### src/rtl/ps2_kbd_fifo.sv
// ps2_kbd_fifo
// Buffered keyboard front end for the LC4 memory-mapped I/O path. Decoded key
// events (already in the SYSTEM_CLOCK domain) are queued in a FIFO and read by
// the processor through the KBSR/KBDR register pair.
//
// Optional feature macro: KBD_AUTOREPEAT_EN
//   defined   - typematic auto-repeat engine re-queues a held key
//   undefined - only key_down pushes, key_up is ignored
//
// Auto-repeat states:
//   state  | meaning
//   IDLE   | no key held, no repeats pending
//   DELAY  | key held, waiting REPEAT_DELAY cycles for the first repeat
//   REPEAT | key held, repeating every REPEAT_PERIOD cycles
//
// Ports:
//   SYSTEM_CLOCK  sole clock, rising edge
//   reset_n       synchronous active-low reset
//   key_down      make-code pulse, key_code valid
//   key_up        break-code pulse, key_code valid
//   key_code      key code for key_down/key_up
//   read_kbsr     processor read of KBSR (clears overflow)
//   read_kbdr     processor read of KBDR (pops the FIFO head)
//   kbsr          {non_empty, overflow, count}
//   kbdr          zero-extended data register (last popped code)
module ps2_kbd_fifo #(
  parameter int DATA_W        = 8,
  parameter int DEPTH         = 8,
  parameter int REPEAT_DELAY  = 1000000,
  parameter int REPEAT_PERIOD = 200000
) (
  input  logic              SYSTEM_CLOCK,
  input  logic              reset_n,
  input  logic              key_down,
  input  logic              key_up,
  input  logic [DATA_W-1:0] key_code,
  input  logic              read_kbsr,
  input  logic              read_kbdr,
  output logic [15:0]       kbsr,
  output logic [15:0]       kbdr
);

  localparam int AW = $clog2(DEPTH);
  localparam int CW = AW + 1;

  logic [DATA_W-1:0] mem [DEPTH];
  logic [AW-1:0]     wr_ptr, rd_ptr;
  logic [CW-1:0]     count;
  logic              overflow;
  logic [DATA_W-1:0] data_reg;

  logic              rpt_push;
  logic [DATA_W-1:0] held_code;

  logic              push_req, empty, full, do_push, do_pop, ovf_set;
  logic [DATA_W-1:0] push_code;

`ifdef KBD_AUTOREPEAT_EN
  typedef enum logic [1:0] {IDLE, DELAY, REPEAT} state_t;

  localparam int TMAX = (REPEAT_DELAY > REPEAT_PERIOD) ? REPEAT_DELAY : REPEAT_PERIOD;
  localparam int TW   = $clog2(TMAX + 1);

  state_t            state, state_nxt;
  logic [TW-1:0]     timer, timer_nxt;
  logic [DATA_W-1:0] held_nxt;

  always_ff @(posedge SYSTEM_CLOCK) begin
    if (!reset_n) begin
      state     <= IDLE;
      timer     <= '0;
      held_code <= '0;
    end else begin
      state     <= state_nxt;
      timer     <= timer_nxt;
      held_code <= held_nxt;
    end
  end

  // A matching key_up in the same cycle the timer expires releases the key
  // without a final repeat.
  always_comb begin
    state_nxt = state;
    timer_nxt = timer;
    held_nxt  = held_code;
    rpt_push  = 1'b0;
    if (key_down) begin
      state_nxt = DELAY;
      held_nxt  = key_code;
      timer_nxt = TW'(REPEAT_DELAY - 1);
    end else if (state != IDLE) begin
      if (key_up && (key_code == held_code)) begin
        state_nxt = IDLE;
      end else if (timer == '0) begin
        rpt_push  = 1'b1;
        state_nxt = REPEAT;
        timer_nxt = TW'(REPEAT_PERIOD - 1);
      end else begin
        timer_nxt = timer - 1'b1;
      end
    end
  end
`else
  logic unused_key_up;
  assign unused_key_up = key_up;
  assign rpt_push      = 1'b0;
  assign held_code     = '0;
`endif

  assign push_req  = key_down | rpt_push;
  assign push_code = key_down ? key_code : held_code;
  assign empty     = (count == '0);
  assign full      = (count == CW'(DEPTH));
  // Pop is ignored on empty, so an empty FIFO with push+pop just takes the push.
  assign do_pop    = read_kbdr && !empty;
  // A full FIFO accepts a push only when the same cycle frees a slot.
  assign do_push   = push_req && (!full || do_pop);
  assign ovf_set   = push_req && full && !do_pop;

  always_ff @(posedge SYSTEM_CLOCK) begin
    if (do_push) mem[wr_ptr] <= push_code;
  end

  always_ff @(posedge SYSTEM_CLOCK) begin
    if (!reset_n) begin
      wr_ptr   <= '0;
      rd_ptr   <= '0;
      count    <= '0;
      overflow <= 1'b0;
      data_reg <= '0;
    end else begin
      if (do_push) wr_ptr <= wr_ptr + 1'b1;
      if (do_pop) begin
        rd_ptr   <= rd_ptr + 1'b1;
        data_reg <= mem[rd_ptr];
      end
      case ({do_push, do_pop})
        2'b10:   count <= count + 1'b1;
        2'b01:   count <= count - 1'b1;
        default: count <= count;
      endcase
      // Set wins over a simultaneous clear.
      if (ovf_set)        overflow <= 1'b1;
      else if (read_kbsr) overflow <= 1'b0;
    end
  end

  assign kbsr = {!empty, overflow, 14'(count)};
  assign kbdr = 16'(data_reg);

endmodule

### config.mk
export PLATFORM = asap7
export DESIGN_NAME = ps2_kbd_fifo
export DESIGN_NICKNAME = d
export VERILOG_FILES = /design/src/rtl/ps2_kbd_fifo.sv
export SDC_FILE = /design/constraint.sdc
export NUM_CORES = 1
export LEC_CHECK = 0
export CAP_MARGIN = 20
export CORE_MARGIN = 1
export CORE_UTILIZATION = 30
export CORNER = TC
export CTS_CLUSTER_DIAMETER = 30
export DETAILED_ROUTE_END_ITERATION = 10
export DONT_BUFFER_PORTS = 1
export GPL_TIMING_DRIVEN = 0
export PLACE_DENSITY = 0.45
export SLEW_MARGIN = 20
export SYNTH_ARGS = -nofsm -noshare
export SYNTH_HDL_FRONTEND = slang
export SYNTH_SLANG_ARGS = --single-unit
### constraint.sdc
# times in ps, capacitances in fF
create_clock -name SYSTEM_CLOCK -period 398 [get_ports SYSTEM_CLOCK]
set_clock_uncertainty 20 [all_clocks]
set_input_delay 39.8 -clock SYSTEM_CLOCK [delete_from_list [all_inputs] [get_ports SYSTEM_CLOCK]]
set_output_delay 39.8 -clock SYSTEM_CLOCK [all_outputs]
set_load 2 [all_outputs]
==> summary.md, run 1 <==
| Metric | Value |
|---|---|
| Mean Syn Cell Area | approximately 0.12 µm² |
| Htree depth | 3 |
| Setup_tns | 0 ps |
| RSZ-0062 raised after global routing | no |
| Fmax | roughly 3000 MHz |
| First-pass GRT wire length | 2270 µm |
| WP data arrival | 382 ps |
| Inst Count DP | 620 |
| Leakage | ~0.063 µW |
| Mapped Cells | between 400 and 500 |
| YS warnings | 1 |
| Seq/Total Area, Yosys | 0.397 |
| Post-Syn Area | about 61 µm² |
| Final nets | around 570 |
| Synth top area share | 0.397 |
| Clock buffer depth | 2 |
| Area Overhead vs Synth | 12.3% |
| Filler-free cell count of the finished design | 661 |
| Final Max Tran Viols | 0 |
| Clk slew on worst S/H paths | roughly 27 ps |
| Req. time, crit path | around 440 ps |
| Layout cell share with drive strength beyond 1 | 0.294 |
| Final number of hold-violating endpoints | 0 |
| Via count | around 4400 |
| Clock root buffer | BUFx4 |
| Rows | 52 |
| Die Span X | ~16 µm |
| Core ar. | approximately 200 µm² |
| Number of fill cells in the layout | between 900 and 1000 |
| # setup viols final | 0 |
| Diode count | 0 |
| Max VDD drop | approximately 2.0 mV |
| Post-DP HPWL | ~1100 µm |
| Total power | ~830 µW |
| Drt total wl | about 1500 µm |
| Skew-Pair Late Insertion Delay | 66 ps |
| Via-to-Cell Ratio | 6.67 |
| Cell taking the most area after synthesis | DFFHQNx1 |
| Worst Max-Slew Pin Slew | between 80 and 90 ps |
| Antenna viol nets, final | 0 |
| GPL Wtd Cong | around 0.56 |
| Final worst path period need | between 300 and 400 ps |
| Post_cts resized | 0 |
| Ys flop type | DFFHQNx1 |
| CTS tree | done |
| Vias in the first global route | between 4000 and 5000 |
| Synth top area cells | DFFHQNx1, AND3x1, NAND2x1 |
| Total GRT Usage | 0.0702 |
| CP Max Fanout | 7 |
| Clk sinks | a little over 80 |
| Crit path capture type | flop |
| TritonCTS Buffers | 9 |
| # IOs | 46 |
| Number of flip-flops in the largest register | 64 |
| Max Cap Viol | 0 |
| Synth cell types | 34 |
| 1st-iter DRT viols | around 110 |
| Worst slew margin | 0.725 |
| Area of the die | approximately 260 µm² |
| Outcome | finished, final reports clean |
| Avg WL per Cell | 2.28 µm |
| Post CTS Setup Buffer Count | 0 |
| Grt total ovfl | 0 |
| CP Class | flop to flop |
| # port buffers | 0 |
| Register bit total from synthesis | between 80 and 90 |
| Period utilization | 0.851 |
| # DRC | 0 |
| Async SR Flop Fraction | 0 |
| Critical Path Start Type | flop |
| Finished Core Util | 0.343 |
| Placed inst area | roughly 65 µm² |
| Cell Pwr Density | around 12000 nW/µm² |
| TritonRoute pass-1 iters | 6 |
| Worst hold-check path type | primary input to flop |
| Initial Util | 0.305 |
| Die Ht | 16.2 µm |
| Largest net degree at the start of global routing | 14 |
| Final Instance Area | between 60 and 70 µm² |
==> stage by stage <==
stage | setup WS [ps] | hold slack, ps
CTS | 60.6 | 0.792
finish | 59.5 | 6.53
global route | 48.2 | 3.53
global placement | 65.8 | 34.0
detailed placement | 63.1 | 34.5
floorplan | 83.1 | 32.3
==> routing by layer <==
layer | track usage | wire [µm]
M2 | 0.171 | 672
M3 | 0.134 | 695
M4 | 0.0215 | 108
M5 | 0.0160 | 28
M6 | 0 | 0
M7 | 0 | 0
==> final timing paths <==
kind                    startpoint                     to  slack (ps)  depth (start not counted)
max          count[1]$_SDFFE_PN0P_  count[2]$_SDFFE_PN0P_          59                          8
min                    key_code[7]    mem[6][7]$_DFFE_PP_           7                          4
max reg2reg  count[1]$_SDFFE_PN0P_  count[2]$_SDFFE_PN0P_          59                          8
min reg2reg    mem[6][0]$_DFFE_PP_    mem[6][0]$_DFFE_PP_          34                          1
==> repair_timing <==
item / CTS / global route
hold endpoints to repair: 39 / 1
endpoints found under the setup margin: 0 / 0
hold buffers: 24 / 1
==> worst max-delay path, stage by stage (launching register included) <==
cell and delay [ps]:
DFFHQNx1 80, NAND3x2 29, OA211x2 40, BUFx3 25, FAx1 29, INVx1 18, OR3x1 37, AO21x1 23
OA211x2 35
==> cells in the mapped netlist (2+ instances only) <==
library cell  number
DFFHQNx1          83
INVx1             68
AND3x1            66
NAND2x1           47
AO21x1            39
BUFx2             36
OA211x2           34
OR3x1             21
AOI21x1           20
AND2x2            12
AO21x2            12
BUFx3             11
NOR2x1            11
AO32x1             8
OA21x2             4
OA31x2             3
OAI21x1            3
AND4x1             2
BUFx12f            2
BUFx6f             2
OR4x1              2
==> cells in the final DEF (no fill, tap or decap), types with 3 or more instances in the layout <==
master / Yosys / layout
OAI21x1: 3 / 3
NAND2x1: 47 / 47
OA31x2: 3 / 3
TIELOx1: 1 / 18
NOR2x1: 11 / 11
BUFx10: 0 / 3
OR3x1: 21 / 21
BUFx2: 36 / 61
DFFHQNx1: 83 / 83
INVx1: 68 / 68
AND3x1: 66 / 66
OA21x2: 4 / 4
AO21x1: 39 / 39
AOI21x1: 20 / 20
AO32x1: 8 / 8
AND2x2: 12 / 12
BUFx3: 11 / 11
AO21x2: 12 / 12
OA211x2: 34 / 34
BUFx4: 0 / 9
BUFx4f: 1 / 3
==> cell type report <==
class	count	area, µm²	share of cell area
Tie cell	18	0.787	0.0115
Timing Repair Buffer	25	1.82	0.0266
Buffer	52	4.52	0.0661
Clock inverter	2	0.146	0.00213
Inverter	69	3.03	0.0443
Sequential cell	83	24.2	0.354
Multi-Input combinational cell	294	29.1	0.425
Clock buffer	14	1.76	0.0258
Tap cell	104	3.03	0.0443
==> power by group <==
group / total (µW) / leakage [µW] / internal, µW / switching (µW)
combinational: 308 / 0.0419 / 143 / 164
clock: 172 / 0.00242 / 83.3 / 89.1
sequential: 353 / 0.0185 / 321 / 32.0
total: 833 / 0.0628 / 548 / 285
==> kinds of logic (layout without fill, tap and decap cells) <==
logic type                 count (synthesis)  after routing  share of synthesized area
AOI/OAI and AO/OA                        125            125                      0.224
xor gates and xnor gates                   2              2                    0.00551
adders and majority gates                  1              1                    0.00335
buffers and inverters                    121            162                      0.124
DFF                                       83             83                      0.397
other                                      1             18                   0.000718
and+or+nand+nor                          166            166                      0.245
Power figures use the tool's default switching activity.
==> run 2, diff against run 1 <==
- BUFFER_PORTS_ARGS: unset -> -buffer_cell BUFx2_ASAP7_75t_R
- DONT_BUFFER_PORTS: 1 -> unset
- PLACE_DENSITY: 0.45 -> 0.49
==> summary.md, run 2 (same netlist as run 1, synthesis figures left out) <==
| Metric | Value |
|---|---|
| Outcome | finished, final reports clean |
| Final worst hold slack | 6.55 ps (+0.0150 ps) |
| Number of flip-flops in the largest register | 64 (unchanged) |
| R2r endpoint | count[2]$_SDFFE_PN0P_ |
| Grt M4 use | 0.0181 (-0.00344) |
| Portion of total power attributed to combinational logic | 0.370 (about the same) |
| CP Class | flop to flop |
| Clock root buffer | BUFx4 |
| Cell Pwr Density | 12600 nW/µm² (+3.2%) |
| Initial Util | 0.305 (unchanged) |
| HP Start | key_code[2] |
| Placed inst area | 66.4 µm² (+2.7%) |
| Global-route track usage on M2 | 0.166 (-0.00429) |
| Core ar. | 199 µm² (unchanged) |
| # port buffers | 24 (+24) |
| # DRC | 0 (unchanged) |
| GPL Wtd Cong | 0.562 (+0.75%) |
| Crit path capture type | flop |
| Critical Path Start Type | flop |
| 1st-iter DRT viols | 80 (-29%) |
| Most frequent cells in the layout | DFFHQNx1, BUFx2, INVx1 |
| Avg WL per Cell | 2.17 µm (-4.5%) |
| Drt total wl | 1460 µm (-3.3%) |
| Clk pwr share | 0.226 (+0.019) |
| Clock buffer depth | 2 (unchanged) |
| Vias in the first global route | 3925 (-2.5%) |
| Leakage | 0.0641 µW (+2.1%) |
| Clk slew on worst S/H paths | 27 ps (about the same) |
| Skew-Pair Late Insertion Delay | 65 ps (about the same) |
| Post_cts resized | 0 (unchanged) |
| Rows | 52 (unchanged) |
| Cell internal pwr | 582 µW (+6.2%) |
| Via-to-Cell Ratio | 6.56 (-1.6%) |
| Reg2reg setup slack | 62 ps (+3 ps) |
| P_sw | 290 µW (+1.6%) |
| Area of the die | 264 µm² (unchanged) |
| Switching Share | 0.332 (-0.00989) |
| Most Crowded Layer GR | M2 |
| Final nets | 575 (+1.4%) |
| CP Max Fanout | 7 (unchanged) |
| Worst slew margin | 0.722 (-0.00279) |
| Post-DP HPWL | 1110 µm (-2.3%) |
| # IOs | 46 (unchanged) |
| Max VDD drop | 2.39 mV (+18%) |
| Register share of total power | 0.404 (-0.020) |
| Clk sinks | 83 (unchanged) |
| Req. time, crit path | 443 ps (+2 ps) |
| Worst hold-check path type | primary input to flop |
| Reg2reg start | count[2]$_SDFFE_PN0P_ |
| Htree depth | 3 (unchanged) |
| Final worst path period need | 336 ps (-2.62 ps) |
| Max Cap Viol | 0 (unchanged) |
| Number of fill cells in the layout | 992 (+1.2%) |
| RSZ-0062 raised after global routing | no |
| Grt total ovfl | 0 (unchanged) |
| WP data arrival | 381 ps (about the same) |
| Fmax | 2980 MHz (+0.78%) |
| M3 usage | 0.127 (-0.00641) |
| Worst Max-Slew Pin Slew | 89.0 ps (+0.892 ps) |
| TritonCTS Buffers | 9 (unchanged) |
| Period utilization | 0.844 (-0.00659) |
| Total GRT Usage | 0.0681 (-0.00209) |
| Commonest non-fill, non-tap cell in the layout | DFFHQNx1 |
| CTS tree | done |
| Via count | 4388 (-0.43%) |
| Die Ht | 16.2 µm (unchanged) |
| Antenna viol nets, final | 0 (unchanged) |
| Area Overhead vs Synth | 13.9% |
| Diode count | 0 (unchanged) |
| Layout cell share with drive strength beyond 1 | 0.304 (+0.00999) |
| Final number of hold-violating endpoints | 0 (unchanged) |
| TritonRoute pass-1 iters | 4 (-2) |
| Largest net degree at the start of global routing | 14 (unchanged) |
| Setup_tns | 0 ps (unchanged) |
| Post CTS Setup Buffer Count | 0 (unchanged) |
| # setup viols final | 0 (unchanged) |
| First-pass GRT wire length | 2200 µm (-2.8%) |
| Hold depth | 4 (unchanged) |
| Final Instance Area | 69.4 µm² (+1.4%) |
| Die Span X | 16.2 µm (unchanged) |
| Hold endpoint | mem[2][2]$_DFFE_PP_ |
| Hold Buf Count CTS | 9 (-63%) |
| FF-to-FF path depth | 8 (unchanged) |
| Final Max Tran Viols | 0 (unchanged) |
run 2: final cells by class:
cell class / count / area, µm² / area share
buffer: 52 / 4.52 / 0.0652
tie: 18 / 0.787 / 0.0113
tap: 104 / 3.03 / 0.0437
sequential: 83 / 24.2 / 0.349
timing repair buffer: 33 / 2.41 / 0.0347
inverter: 69 / 3.03 / 0.0437
clock inverter: 1 / 0.0729 / 0.00105
clock buffer: 15 / 2.22 / 0.0319
multi-input combinational: 294 / 29.1 / 0.420
run 2: critical path: stages (launching register included):
cell and delay [ps]:
DFFHQNx1 84, NAND3x2 26, OA211x2 39, BUFx3 25, FAx1 29, INVx1 18
OR3x1 36, AO21x1 23, OA211x2 35
run 2: power groups by stage:
stage                     Sequential, µW  Clock, µW  Combinational, µW
after floorplan                      359          0                265
after global placement               364          0                320
after detailed placement             364          0                322
after CTS                            352        198                324
after global routing                 355        205                339
final                                352        197                322
run 2: worst max path at each step:
stage                                     start                    end  slack (ps)
final                     count[2]$_SDFFE_PN0P_  count[2]$_SDFFE_PN0P_          62
after global routing      count[1]$_SDFFE_PN0P_  count[2]$_SDFFE_PN0P_          52
after CTS                 count[1]$_SDFFE_PN0P_  count[2]$_SDFFE_PN0P_          64
after detailed placement  count[2]$_SDFFE_PN0P_  count[2]$_SDFFE_PN0P_          65
after global placement    count[2]$_SDFFE_PN0P_  count[2]$_SDFFE_PN0P_          66
after floorplan           count[2]$_SDFFE_PN0P_  count[2]$_SDFFE_PN0P_          83
run 2: metrics by stage:
| step | setup slack, ps | std cells | util | total power [µW] |
|---|---|---|---|---|
| 2_1_floorplan | 83.1 | 516 | - | 624 |
| 3_3_place_gp | 66.2 | 644 | 0.333 | 683 |
| 3_5_place_dp | 65.3 | 644 | 0.333 | 685 |
| 4_1_cts | 63.7 | 669 | 0.348 | 874 |
| 5_1_grt | 51.9 | 669 | 0.348 | 899 |
| 6_report | 62.1 | 669 | 0.348 | 871 |
run 2: routing by layer:
layer | up-vias | share of wire | wire length [µm]
M1 | 1760 | - | -
M2 | 2374 | 0.45 | 648
M3 | 220 | 0.45 | 656
M4 | 34 | 0.075 | 109
M5 | 0 | 0.028 | 41
M6 | 0 | 0 | 0
M7 | - | 0 | 0
==> run 3, diff against run 2 <==
- PLACE_DENSITY: 0.49 -> 0.51
- clock period: 398 -> 290 ps (I/O delays scaled with it)
==> summary.md, run 3 (same netlist as run 1, synthesis figures left out) <==
| Metric | Value |
|---|---|
| Reg2reg setup slack | -3 ps (-65 ps) |
| Worst slew margin | 0.716 (-0.00591) |
| Max VDD drop | 4.15 mV (+74%) |
| Final WS setup | -3.29 ps (-65.4 ps) |
| TritonCTS Buffers | 9 (unchanged) |
| Layout cell share with drive strength beyond 1 | 0.332 (+0.0272) |
| Number of flip-flops in the largest register | 64 (unchanged) |
| WP data arrival | 335 ps (-47 ps) |
| HP Start | key_code[4] |
| CTS tree | done |
| Grt total ovfl | 0 (unchanged) |
| Cell internal pwr | 776 µW (+33%) |
| FF-to-FF path depth | 8 (unchanged) |
| Area Overhead vs Synth | 15.7% |
| Final nets | 592 (+3.0%) |
| Largest net degree at the start of global routing | 14 (unchanged) |
| Antenna viol nets, final | 0 (unchanged) |
| Switching Share | 0.341 (+0.00824) |
| TritonRoute pass-1 iters | 4 (unchanged) |
| Portion of total power attributed to combinational logic | 0.407 (+0.037) |
| Via count | 4437 (+1.1%) |
| Die Ht | 16.2 µm (unchanged) |
| Placed inst area | 66.5 µm² (+0.11%) |
| # setup viols final | 1 (+1) |
| Final number of hold-violating endpoints | 0 (unchanged) |
| R2r endpoint | count[2]$_SDFFE_PN0P_ |
| Total GRT Usage | 0.0675 (-0.000618) |
| Total power | 1180 µW (+35%) |
| Setup_tns | -3.29 ps (-3.29 ps) |
| Clk sinks | 83 (unchanged) |
| Via-to-Cell Ratio | 6.47 (-1.4%) |
| Die Span X | 16.2 µm (unchanged) |
| Clk pwr share | 0.185 (-0.041) |
| # DRC | 0 (unchanged) |
| Req. time, crit path | 331 ps (-112 ps) |
| Period utilization | 1.01 (+0.167) |
| Clock root buffer | BUFx4 |
| Most frequent cells in the layout | BUFx2, DFFHQNx1, INVx1 |
| GPL Wtd Cong | 0.553 (-1.6%) |
| Outcome | complete, but fails checks |
| Worst hold-check path type | primary input to flop |
| Hold depth | 4 (unchanged) |
| Final Instance Area | 70.5 µm² (+1.6%) |
| CP Class | flop to flop |
| 1st-iter DRT viols | 86 (+7.5%) |
| Skew-Pair Late Insertion Delay | 65 ps (about the same) |
| P_sw | 401 µW (+38%) |
| Cell Pwr Density | 16700 nW/µm² (+33%) |
| Worst Max-Slew Pin Slew | 90.9 ps (+1.89 ps) |
| Clk slew on worst S/H paths | 26 ps (about the same) |
| Number of fill cells in the layout | 1001 (+0.91%) |
| Reg2reg start | count[0]$_SDFFE_PN0P_ |
| Avg WL per Cell | 2.14 µm (-1.8%) |
| Drt total wl | 1470 µm (+0.69%) |
| Final worst path period need | 293 ps (-42.6 ps) |
| First-pass GRT wire length | 2190 µm (-0.41%) |
| Core ar. | 199 µm² (unchanged) |
| CP Max Fanout | 2 (-5) |
| Area of the die | 264 µm² (unchanged) |
| # IOs | 46 (unchanged) |
| Leakage | 0.0658 µW (+2.5%) |
| Max Cap Viol | 0 (unchanged) |
| Final Max Tran Viols | 0 (unchanged) |
| Htree depth | 3 (unchanged) |
| Fmax | 3410 MHz (+15%) |
| Rows | 52 (unchanged) |
| # port buffers | 24 (unchanged) |
| Setup WS pre-CTS | -41.7 ps (-107 ps) |
| Failing checks | setup timing |
| Critical Path Start Type | flop |
| Initial Util | 0.305 (unchanged) |
| Hold endpoint | mem[2][4]$_DFFE_PP_ |
| Diode count | 0 (unchanged) |
| RSZ-0062 raised after global routing | yes |
| Vias in the first global route | 3901 (-0.61%) |
| Register share of total power | 0.409 (+0.005) |
| Crit path capture type | flop |
| Post-DP HPWL | 1090 µm (-2.1%) |
| Clock buffer depth | 2 (unchanged) |
| Finished Core Util | 0.353 (+0.00548) |
-- run 3: cell count changes in the layout (fill, tap and decap cells not counted), sizes merged --
cell,change
BUF,+15
INV,+2
-- run 3: worst max path at each step --
stage | from | to | slack [ps] | depth (start not counted)
after floorplan | count[1]$_SDFFE_PN0P_ | count[2]$_SDFFE_PN0P_ | -22 | 8
after global routing | count[0]$_SDFFE_PN0P_ | count[2]$_SDFFE_PN0P_ | -9 | 8
after CTS | count[0]$_SDFFE_PN0P_ | count[2]$_SDFFE_PN0P_ | -3 | 8
after detailed placement | count[1]$_SDFFE_PN0P_ | count[2]$_SDFFE_PN0P_ | -42 | 8
final | count[0]$_SDFFE_PN0P_ | count[2]$_SDFFE_PN0P_ | -3 | 8
after global placement | count[1]$_SDFFE_PN0P_ | count[2]$_SDFFE_PN0P_ | -36 | 8
-- run 3: timing repair --
item,in CTS,in global routing
gates resized for setup,4,3
pin swaps,5,1
setup buffers,8,0
setup endpoints to repair,9,3
endpoints found under the hold margin,25,2
hold buffers,17,2
-- run 3: routing by layer --
metal | part of all wire | wire length (µm) | GRT usage
M2 | 0.44 | 647 | 0.166
M5 | 0.014 | 21 | 0.0102
M7 | 0 | 0 | 0
M6 | 0 | 0 | 0
M4 | 0.085 | 124 | 0.0245
M3 | 0.46 | 672 | 0.128
-- run 3: cell type report --
class / instances / area, µm² / area share
plain buffers: 51 / 4.52 / 0.0641
clock buffers: 13 / 1.52 / 0.0215
clock inverters: 3 / 0.219 / 0.00310
inverters: 69 / 3.05 / 0.0432
multi-input cells: 294 / 29.1 / 0.413
flip-flops and latches: 83 / 24.2 / 0.344
well taps: 104 / 3.03 / 0.0430
tie cells: 18 / 0.787 / 0.0112
repair buffers: 51 / 3.98 / 0.0565
-- run 3: metrics by stage --
| stage | std cells | hold WS (ps) |
|---|---|---|
| finish | 686 | 0.913 |
| floorplan | 516 | 26.0 |
| detailed placement | 644 | 34.8 |
| global placement | 644 | 34.4 |
| global route | 686 | 1.44 |
| CTS | 684 | 0.220 |
-- run 3: power by group through the flow --
stage,registers [µW],clock network (µW),logic [µW]
floorplan,493,0,364
global placement,499,0,439
detailed placement,499,0,440
CTS,482,219,476
global route,485,230,499
finish,481,218,479
-- run 3: critical path, stage by stage, from the launching register on --
cell and delay [ps]:
DFFHQNx1 57, BUFx6f 21, NAND3x2 10, OA211x2 37, FAx1 31, INVx1 18, OR3x1 37, AO21x1 23
OA211x2 34
